<file path="config.mk">
export PLATFORM = ihp-sg13g2
export DESIGN_NAME = mipi_rx_multilane_aligner
export DESIGN_NICKNAME = d
export VERILOG_FILES = /design/src/rtl/mipi_rx_pkg.sv /design/src/rtl/mipi_rx_lane_sync.sv /design/src/rtl/mipi_rx_multilane_aligner.sv
export SDC_FILE = /design/constraint.sdc
export NUM_CORES = 1
export LEC_CHECK = 0
export BUFFER_PORTS_ARGS = -buffer_cell sg13g2_buf_2
export CORE_MARGIN = 17
export CORE_UTILIZATION = 32
export DETAILED_ROUTE_END_ITERATION = 7
export PLACE_DENSITY = 0.52
export SETUP_SLACK_MARGIN = 0.1
export SYNTH_ARGS = -nofsm -noshare
export SYNTH_HDL_FRONTEND = slang
export SYNTH_SLANG_ARGS = --single-unit
export TNS_END_PERCENT = 50
</file>
<file path="constraint.sdc">
create_clock -name clk -period 2.39 [get_ports clk]
set_clock_uncertainty 0.1 [all_clocks]
set_input_delay 0.239 -clock clk [delete_from_list [all_inputs] [get_ports clk]]
set_output_delay 0.239 -clock clk [all_outputs]
set_load 0.05 [all_outputs]
</file>
<file path="src/rtl/mipi_rx_pkg.sv">
// Shared MIPI RX definitions: lane byte width, default SoT sync byte,
// aligner FSM state encoding and a one-bit-difference helper used by the
// SoT-tolerant search.
package mipi_rx_pkg;

  localparam int BYTE_W = 8;
  localparam logic [BYTE_W-1:0] SOT_DEFAULT = 8'hB8;

  typedef enum logic [1:0] {
    ST_IDLE   = 2'd0,
    ST_HUNT   = 2'd1,
    ST_LOCKED = 2'd2,
    ST_ERROR  = 2'd3
  } align_state_e;

  // True when a and b differ in exactly one bit position.
  function automatic logic one_bit_diff(input logic [BYTE_W-1:0] a,
                                        input logic [BYTE_W-1:0] b);
    logic [BYTE_W-1:0] x;
    x = a ^ b;
    return (x != '0) && ((x & (x - BYTE_W'(1))) == '0);
  endfunction

endpackage

</file>
<file path="src/rtl/mipi_rx_lane_sync.sv">
// Per-lane SoT search: forms the 16-bit window {din_i, previous din_i},
// finds the lowest bit offset holding the SoT byte, latches that offset and
// lock, and presents the byte-aligned lane byte for every cycle.
// Optional feature macro: MIPI_ALIGN_SOT_TOLERANT_EN (1-bit-error SoT lock).
// Ports:
//   clk, rst      byte clock, synchronous active-high reset
//   flush_i       clear lock/offset (end of burst)
//   search_i      search enabled this cycle
//   din_i         raw deserialised byte of this lane
//   byte_o        aligned byte (found offset in the lock cycle, latched after)
//   match_o       lane locks in this cycle
//   corr_o        lock in this cycle is a 1-bit-corrected match (macro only)
//   locked_o      lane is locked
module mipi_rx_lane_sync
  import mipi_rx_pkg::*;
#(
  parameter logic [BYTE_W-1:0] SOT_PATTERN = SOT_DEFAULT
) (
  input  logic              clk,
  input  logic              rst,
  input  logic              flush_i,
  input  logic              search_i,
  input  logic [BYTE_W-1:0] din_i,
  output logic [BYTE_W-1:0] byte_o,
  output logic              match_o,
`ifdef MIPI_ALIGN_SOT_TOLERANT_EN
  output logic              corr_o,
`endif
  output logic              locked_o
);

  logic [BYTE_W-1:0]   prev_q;
  logic                locked_q, locked_d;
  logic [2:0]          offset_q, offset_d;
  logic [2*BYTE_W-1:0] win;
  logic                found;
  logic [2:0]          found_off;
  logic [2:0]          sel_off;
`ifdef MIPI_ALIGN_SOT_TOLERANT_EN
  logic                found_corr;
`endif

  // Older byte sits in the low half because bits arrive LSB first.
  assign win = {din_i, prev_q};

  // Scan from the top offset down so the lowest matching offset is kept.
  always_comb begin
    found     = 1'b0;
    found_off = '0;
    for (int k = BYTE_W - 1; k >= 0; k--) begin
      if (win[k +: BYTE_W] == SOT_PATTERN) begin
        found     = 1'b1;
        found_off = 3'(k);
      end
    end
`ifdef MIPI_ALIGN_SOT_TOLERANT_EN
    // An exact match anywhere in the window beats any corrected match.
    found_corr = 1'b0;
    if (!found) begin
      for (int k = BYTE_W - 1; k >= 0; k--) begin
        if (one_bit_diff(win[k +: BYTE_W], SOT_PATTERN)) begin
          found      = 1'b1;
          found_corr = 1'b1;
          found_off  = 3'(k);
        end
      end
    end
`endif
  end

  assign match_o = search_i & ~locked_q & found;
`ifdef MIPI_ALIGN_SOT_TOLERANT_EN
  assign corr_o  = match_o & found_corr;
`endif

  // In the lock cycle the freshly found offset already yields the SoT byte.
  assign sel_off  = locked_q ? offset_q : found_off;
  assign byte_o   = win[sel_off +: BYTE_W];
  assign locked_o = locked_q;

  always_comb begin
    locked_d = locked_q;
    offset_d = offset_q;
    if (flush_i) begin
      locked_d = 1'b0;
      offset_d = '0;
    end else if (match_o) begin
      locked_d = 1'b1;
      offset_d = found_off;
    end
  end

  always_ff @(posedge clk) begin
    if (rst) begin
      prev_q   <= '0;
      locked_q <= 1'b0;
      offset_q <= '0;
    end else begin
      prev_q   <= din_i;
      locked_q <= locked_d;
      offset_q <= offset_d;
    end
  end

endmodule

</file>
<file path="src/rtl/mipi_rx_multilane_aligner.sv">
// Multi-lane MIPI HS receive aligner. Each lane finds its SoT byte and bit
// offset; the top-level FSM checks inter-lane skew and a per-lane delay line
// re-times the lanes so every lane's SoT lands in the same output word.
// Optional feature macro: MIPI_ALIGN_SOT_TOLERANT_EN (adds sot_corr).
// Ports:
//   clk, rst     byte clock, synchronous active-high reset
//   hs_en        HS receive active; low ends the burst
//   din          raw bytes, lane n in [8n+7:8n]
//   dout         aligned word, same lane mapping as din
//   valid        dout holds a valid aligned word
//   lane_locked  per-lane SoT found
//   skew_err     sticky per burst: lanes did not lock within SKEW_MAX
//   sot_corr     sticky per burst: a lane locked on a 1-bit-corrected SoT
module mipi_rx_multilane_aligner
  import mipi_rx_pkg::*;
#(
  parameter int                LANES       = 2,
  parameter int                SKEW_MAX    = 3,
  parameter logic [BYTE_W-1:0] SOT_PATTERN = SOT_DEFAULT
) (
  input  logic                    clk,
  input  logic                    rst,
  input  logic                    hs_en,
  input  logic [BYTE_W*LANES-1:0] din,
  output logic [BYTE_W*LANES-1:0] dout,
  output logic                    valid,
  output logic [LANES-1:0]        lane_locked,
  output logic                    skew_err
`ifdef MIPI_ALIGN_SOT_TOLERANT_EN
  ,
  output logic                    sot_corr
`endif
);

  localparam int CNT_W = 4;
  localparam int DL_N  = (SKEW_MAX > 0) ? SKEW_MAX : 1;
  localparam logic [CNT_W-1:0] SKEW_LIM = CNT_W'(SKEW_MAX);

  align_state_e             state_q, state_d;
  logic [LANES-1:0]         match, locked;
  logic [BYTE_W-1:0]        lane_byte [LANES];
  logic                     search, go_lock, go_err, any_lock, all_lock;
  logic [CNT_W-1:0]         cnt_q, cnt_d, cnt_now;
  logic [CNT_W-1:0]         stamp_q [LANES];
  logic [CNT_W-1:0]         stamp_d [LANES];
  logic [CNT_W-1:0]         dly_q   [LANES];
  logic [CNT_W-1:0]         dly_d   [LANES];
  logic [CNT_W-1:0]         dly_now [LANES];
  logic [CNT_W-1:0]         dly_sel [LANES];
  logic [BYTE_W-1:0]        dl_q    [LANES][DL_N];
  logic [BYTE_W*LANES-1:0]  word, dout_q, dout_d;
  logic                     valid_q, valid_d;
  logic                     skew_err_q, skew_err_d;
`ifdef MIPI_ALIGN_SOT_TOLERANT_EN
  logic [LANES-1:0]         corr;
  logic                     sot_corr_q, sot_corr_d;
`endif

  assign search = hs_en && (state_q == ST_HUNT);

  for (genvar n = 0; n < LANES; n++) begin : g_lane
    mipi_rx_lane_sync #(
      .SOT_PATTERN(SOT_PATTERN)
    ) u_sync (
      .clk      (clk),
      .rst      (rst),
      .flush_i  (~hs_en),
      .search_i (search),
      .din_i    (din[n*BYTE_W +: BYTE_W]),
      .byte_o   (lane_byte[n]),
      .match_o  (match[n]),
`ifdef MIPI_ALIGN_SOT_TOLERANT_EN
      .corr_o   (corr[n]),
`endif
      .locked_o (locked[n])
    );
  end

  assign any_lock = |locked;
  assign all_lock = &(locked | match);
  // Counter reads 0 in the cycle the first lane locks, then counts up.
  assign cnt_now  = any_lock ? cnt_q : '0;

  // FSM: state register
  always_ff @(posedge clk) begin
    if (rst) state_q <= ST_IDLE;
    else     state_q <= state_d;
  end

  // FSM: next state
  always_comb begin
    state_d = state_q;
    if (!hs_en) begin
      state_d = ST_IDLE;
    end else begin
      case (state_q)
        ST_IDLE: state_d = ST_HUNT;
        ST_HUNT: begin
          if (all_lock && (cnt_now <= SKEW_LIM)) state_d = ST_LOCKED;
          else if (cnt_now > SKEW_LIM)           state_d = ST_ERROR;
        end
        default: state_d = state_q;
      endcase
    end
  end

  // FSM: outputs
  always_comb begin
    go_lock = search && (state_d == ST_LOCKED);
    go_err  = search && (state_d == ST_ERROR);
    valid_d = hs_en && (go_lock || (state_q == ST_LOCKED));
  end

  always_comb begin
    cnt_d = cnt_q;
    if (!hs_en) begin
      cnt_d = '0;
    end else if (search && (any_lock || (|match)) && (cnt_now != '1)) begin
      cnt_d = cnt_now + CNT_W'(1);
    end

    word = '0;
    for (int n = 0; n < LANES; n++) begin
      // Lanes that locked earlier are held back by how long they waited.
      dly_now[n] = cnt_now - (locked[n] ? stamp_q[n] : cnt_now);
      dly_sel[n] = (state_q == ST_LOCKED) ? dly_q[n] : dly_now[n];
      stamp_d[n] = stamp_q[n];
      dly_d[n]   = dly_q[n];
      if (!hs_en) begin
        stamp_d[n] = '0;
        dly_d[n]   = '0;
      end else begin
        if (search && match[n]) stamp_d[n] = cnt_now;
        if (go_lock)            dly_d[n]   = dly_now[n];
      end
      word[n*BYTE_W +: BYTE_W] = lane_byte[n];
      for (int k = 1; k <= SKEW_MAX; k++) begin
        if (dly_sel[n] == CNT_W'(k)) word[n*BYTE_W +: BYTE_W] = dl_q[n][k-1];
      end
    end

    dout_d     = valid_d ? word : dout_q;
    skew_err_d = hs_en && (skew_err_q || go_err);
`ifdef MIPI_ALIGN_SOT_TOLERANT_EN
    sot_corr_d = hs_en && (sot_corr_q || (|(match & corr)));
`endif
  end

  always_ff @(posedge clk) begin
    if (rst) begin
      cnt_q      <= '0;
      valid_q    <= 1'b0;
      skew_err_q <= 1'b0;
      dout_q     <= '0;
`ifdef MIPI_ALIGN_SOT_TOLERANT_EN
      sot_corr_q <= 1'b0;
`endif
      for (int n = 0; n < LANES; n++) begin
        stamp_q[n] <= '0;
        dly_q[n]   <= '0;
        for (int k = 0; k < DL_N; k++) dl_q[n][k] <= '0;
      end
    end else begin
      cnt_q      <= cnt_d;
      valid_q    <= valid_d;
      skew_err_q <= skew_err_d;
      dout_q     <= dout_d;
`ifdef MIPI_ALIGN_SOT_TOLERANT_EN
      sot_corr_q <= sot_corr_d;
`endif
      for (int n = 0; n < LANES; n++) begin
        stamp_q[n] <= stamp_d[n];
        dly_q[n]   <= dly_d[n];
        dl_q[n][0] <= hs_en ? lane_byte[n] : '0;
        for (int k = 1; k < DL_N; k++) dl_q[n][k] <= hs_en ? dl_q[n][k-1] : '0;
      end
    end
  end

  assign dout        = dout_q;
  assign valid       = valid_q;
  assign lane_locked = locked;
  assign skew_err    = skew_err_q;
`ifdef MIPI_ALIGN_SOT_TOLERANT_EN
  assign sot_corr    = sot_corr_q;
`endif

endmodule

</file>
==> impl_results.md, run 1 <==
- CP Launch Type: primary input
- Largest area contributor in the synthesized netlist: dfrbpq_1
- Worst Path Required: 2.47 ns
- Seq/Total Area, Yosys: 0.4484
- Metal2 Wirelength: 12.02 mm
- Critical path type: primary input to flip-flop
- Ys Warns: 1
- Yosys reg bits: 112
- LEAKAGE: 1525 nW
- Worst skew pair latency: 0.30 ns
- Tmin final: 2.127 ns
- R2R depth: 10
- WHS: 0.02916 ns
- GPL Wtd Cong: 0.4663
- Synth top area share: 0.4484
- Gr usage total: 0.06081
- Die W: 229.5 µm
- RR Startpoint: g_lane[0].u_sync.prev_q[4]
- Placed insts: 883
- Cells after Synth: 738
- Final Hold Fails: 0
- Xor/xnor share of the synthesized area: 0.01779
- Via count: 5364
- Die H: 229.5 µm
- RSZ-0062 raised after global routing: yes
- CTS max path bufs: 2
- VDD IR max: 5827 µV
- TritonCTS Sinks: 112
- ANT nets after route: 0
- Maxcap violations: 0
- Core Box Area: 37570 µm²
- Post-synth top cells: 112 x dfrbpq_1, 60 x nor2_1, 52 x and2_1, 52 x nand2b_1, 45 x nand2_1
- Site Rows: 51
- Crit Path Max Fanout: 8
- Setup TNS: 0 ns
- Antenna cells: 0
- Combinational family with the most area after synthesis: simple AND/OR/NAND/NOR gates
- Number of well taps: 0
- Max-fanout violation count: 1
- # H-tree levels: 4
- Most used DFF post-synth: dfrbpq_1
- Non-filler cells, final: 913
- WL/cell: 25.80 µm
- Nets@finish: 934
- Clock transition at the registers of the reported paths: 0.03 ns
- Worst hold-check path type: primary input to flip-flop
- Failing checks: max-fanout violations
- Design area: 14130 µm²
- Num ports: 39
- Post-synthesis compound-gate area fraction: 0.09725
- TritonCTS clock tree: done
- Initial DRC count: 230
- Via density: 5.875
- Status: finished, violations left
- DP Wirelength: 18.13 mm
- TritonCTS buffer count: 17
- Final Max Slew Viols: 0
- First-pass GRT wire length: 36.94 mm
- Synth cell types: 38
- Critical path origin: din[14]
- Grt total ovfl: 0
- Crit share post-route: 0.8900
- PD cells: 306.1 nW/µm²
- Metal4 WL: 214 µm
- Layout area overhead: 15.51%
- Pin count of the biggest net entering global routing: 17
- Hold-critical path depth: 2
- Vias in the first global route: 5643
- Util after Layout: 0.3762
- Slew HR: 0.8199
- FMAX: 470.1 MHz
- WL Metal3: 11.32 mm
- Root Buffer Master: buf_8
- Initial antenna violation count: 0
- Port Buffers: 38
- # setup viols final: 0
- Post-synthesis mux area share: 0.1026
- Syn_area_per_cell: 16.58 µm²
- First-pass DRT Iterations: 5
- Share of cells above drive strength 1: 0.08762
- Placed Area: 13210 µm²
- Top-count cell post-synth: dfrbpq_1
- Simple-Gate Fraction of Synth Area: 0.2764
- Die ar.: 52690 µm²
- Worst min-delay path startpoint: din[5]
- Starting Density: 0.3257
- Critical path arrival: 2.21 ns
- Synth top area cells: dfrbpq_1 45%, mux4_1 6.9%, and2_1 3.9%
- Crit end category: flip-flop
- Worst-Margin Slew: 0.4515 ns
- DRC Markers: 0
- WL final: 23.56 mm
- Cell area after synthesis: 12240 µm²
==> final cells by class <==
class | count | area (µm²)
Clock buffer | 17 | 749.3
Multi-Input combinational cell | 547 | 6056
Tie cell | 112 | 812.9
Fill cell | 2400 | 23430
Inverter | 16 | 90.72
Timing Repair Buffer | 109 | 938.0
Sequential cell | 112 | 5487
==> what timing repair did <==
| item | CTS | global route |
|---|---|---|
| setup buffers | 0 | 6 |
| hold endpoints to repair | 4 | 3 |
| setup endpoints to repair | 0 | 15 |
| resized for setup | 0 | 1 |
| hold buffers | 4 | 3 |
==> power by group <==
group / internal [mW] / switching, mW
registers: 2.57 / 0.0150
logic: 0.0917 / 0.113
clock network: 1.00 / 0.536
total: 3.66 / 0.665
==> metrics by stage <==
step	worst slack, ns	power [mW]
CTS	0.2233	4.362
global placement	0.2238	2.803
finish	0.2629	4.326
global route	0.07632	4.457
detailed placement	0.2029	2.803
floorplan	0.6313	2.755
==> placed cells by master (no fill, tap or decap), types with 16 or more instances in the layout <==
| cell | synthesis | layout |
|---|---|---|
| nand2b_1 | 52 | 52 |
| o21ai_1 | 37 | 37 |
| a221oi_1 | 19 | 19 |
| nand2_1 | 45 | 45 |
| nand3_1 | 32 | 32 |
| and2_1 | 52 | 52 |
| mux2_1 | 23 | 23 |
| buf_2 | 14 | 42 |
| dfrbpq_1 | 112 | 112 |
| a21oi_1 | 44 | 44 |
| buf_16 | 0 | 16 |
| tiehi | 1 | 112 |
| nor2_1 | 60 | 60 |
| mux4_1 | 22 | 22 |
| nor4_1 | 19 | 18 |
| buf_1 | 35 | 59 |
| nor3_1 | 25 | 25 |
| nor2b_1 | 44 | 44 |
==> critical path, cell delays in order <==
cell,delay [ns]
dlygate4sd3_1,0.36
buf_2,0.09
nor2b_1,0.08
nand4_1,0.06
nand4_1,0.25
o21ai_1,0.14
buf_2,0.20
buf_1,0.19
mux4_1,0.26
mux2_1,0.17
nor2_1,0.10
nor4_1,0.06
==> state kept, by name, summed over array words and instances, names as in the netlist <==
signal	cells
g_lane.u_sync.prev_q	16
dly_q	8
stamp_q	8
g_lane.u_sync.offset_q	6
dout	16
g_lane.u_sync.locked_o	2
dl_q	48
valid	1
skew_err	1
state_q	2
cnt_q	4
==> logic make-up after synthesis <==
family / count (synthesis)
and+or+nand+nor: 372
AOI/OAI and AO/OA: 115
DFF: 112
buffers and inverters: 78
muxes: 45
xor gates and xnor gates: 15
other: 1
==> layer usage <==
metal,global-route usage,part of all wire,up-vias
Metal1,-,-,2920
Metal3,0.1067,0.48,35
Metal4,0,0.0091,0
Metal5,0,0,-
Metal2,0.1396,0.51,2409
==> final timing paths <==
path                                endpoint  slack [ns]
hold reg to reg                   dl_q[0][8]        0.16
hold / removal    g_lane[0].u_sync.prev_q[5]        0.03
setup reg to reg                 dly_q[0][6]        0.27
setup / recovery                    dout[15]        0.26
Power figures use the tool's default switching activity.
==> run 2: changes to the inputs <==
--- a/config.mk
+++ b/config.mk
@@ -6,6 +6,7 @@
 export NUM_CORES = 1
 export LEC_CHECK = 0
 export BUFFER_PORTS_ARGS = -buffer_cell sg13g2_buf_2
+export CORE_ASPECT_RATIO = 1.5
 export CORE_MARGIN = 17
 export CORE_UTILIZATION = 32
 export DETAILED_ROUTE_END_ITERATION = 7
==> impl_results.md, run 2 (synthesis results as in run 1) <==
- GPL Wtd Cong: 0.4576
- Pin count of the biggest net entering global routing: 17
- Maxcap violations: 0
- Worst skew pair latency: 0.30 ns
- Starting Density: 0.3276
- Most frequent cells in the layout: 112 x dfrbpq_1, 112 x tiehi, 60 x nor2_1, 59 x buf_1
- Die W: 193.7 µm
- Crit path max-delay family: buffers and inverters
- Via count: 5405
- Vias in the first global route: 5463
- Worst Path Required: 2.45 ns
- Port Buffers: 38
- Slowest cell on crit path: a21o_1
- R2R setup slack: 0.30 ns
- FMAX: 460.7 MHz
- Share of cells above drive strength 1: 0.08562
- TritonCTS Sinks: 112
- Max-fanout violation count: 1
- Num ports: 39
- Initial antenna violation count: 0
- Grt total ovfl: 0
- DP Wirelength: 18.72 mm
- CP Launch Type: primary input
- LEAKAGE: 1500 nW
- Crit Path Max Fanout: 8
- Gr usage total: 0.06130
- Number of well taps: 0
- Root Buffer Master: buf_8
- Worst-Margin Slew: 0.4353 ns
- Layout area overhead: 15.21%
- # setup viols final: 0
- Final Max Slew Viols: 0
- TritonCTS clock tree: done
- Largest Register: dl_q
- Status: finished, violations left
- Tmin final: 2.171 ns
- # H-tree levels: 4
- Antenna cells: 0
- PD cells: 306.8 nW/µm²
- First-pass DRT Iterations: 4
- Setup TNS: 0 ns
- Buffers and inverters on the worst path: 3
- Worst hold-check path type: primary input to flip-flop
- ANT nets after route: 0
- Final Hold Fails: 0
- CP dominant cell by count: nor4_2
- Slew HR: 0.8264
- Nets@finish: 932
- Failing checks: max-fanout violations
- Clock transition at the registers of the reported paths: 0.03 ns
- Critical path arrival: 2.23 ns
- Critical Path Max Stage Delay: 0.38 ns
- VDD IR max: 5623 µV
- Site Rows: 62
- First-pass GRT wire length: 36.87 mm
- Crit share post-route: 0.9083
- WL/cell: 25.91 µm
- CTS max path bufs: 2
- WL final: 23.60 mm
- RSZ-0062 raised after global routing: no
- DRC Markers: 0
- Core Box Area: 37350 µm²
- Placed Area: 13230 µm²
- CP Cell Sequence: dlygate4sd3_1 -> buf_2 -> nand3b_1 -> nor4_2 -> nor4_2 -> a21o_1 -> buf_1 -> mux2_1 -> mux4_1 -> nand2_1 -> a221oi_1
- TritonCTS buffer count: 17
- Die ar.: 52970 µm²
- Crit end category: flip-flop
- Via density: 5.933
- Max reg flops: 48
- Initial DRC count: 276
- Design area: 14100 µm²
- Critical path type: primary input to flip-flop
- Die H: 273.5 µm
## run 2: cell types whose count changed in the layout (fill, tap and decap cells not counted)
cell	previous run	this run
buf_2	42	41
nor4_1	18	19
dlygate4sd3_1	7	6
nor4_2	5	4
## run 2: layer usage
metal,part of all wire,global-route usage,up-vias,wire length [µm]
Metal2,0.58,0.1649,2413,13730
Metal3,0.40,0.08797,74,9329
Metal5,0,0,-,0
Metal1,-,-,2918,-
Metal4,0.023,0,0,539
## run 2: area by class of cell
cell class	instances	area [µm²]
Timing Repair Buffer	107	912.6
Sequential cell	112	5487
Fill cell	2436	23250
Inverter	16	90.72
Multi-Input combinational cell	547	6046
Tie cell	112	812.9
Clock buffer	17	749.3
## run 2: worst paths after layout
kind | cells after the start | endpoint | startpoint
max | 11 | dout[6] | din[4]
min | 2 | g_lane[1].u_sync.prev_q[6] | din[14]
max reg2reg | 9 | dout[6] | g_lane[0].u_sync.prev_q[5]
min reg2reg | 1 | dl_q[0][12] | dl_q[0][20]
## run 2: timing repair
item | 4_1_cts | 5_1_grt
setup buffers | 0 | 2
resized for setup | 0 | 0
hold buffers | 4 | 2
endpoints found under the setup margin | 0 | 7
endpoints found under the hold margin | 4 | 2
## run 2: per-stage QoR
stage	total power [mW]	utilization	worst slack, ns	hold slack, ns	cells
finish	4.325	0.3775	0.2192	0.02771	911
CTS	4.375	0.3762	0.2204	0.003444	907
floorplan	2.755	-	0.6313	0.1521	849
global route	4.465	0.3775	0.09600	0.001750	911
global placement	2.802	0.3544	0.2214	0.1535	886
detailed placement	2.801	0.3544	0.1892	0.1575	886
## run 2: power breakdown
| group | internal, mW | switching (mW) |
|---|---|---|
| clock | 1.00 | 0.538 |
| sequential | 2.57 | 0.0163 |
| combinational | 0.0904 | 0.110 |
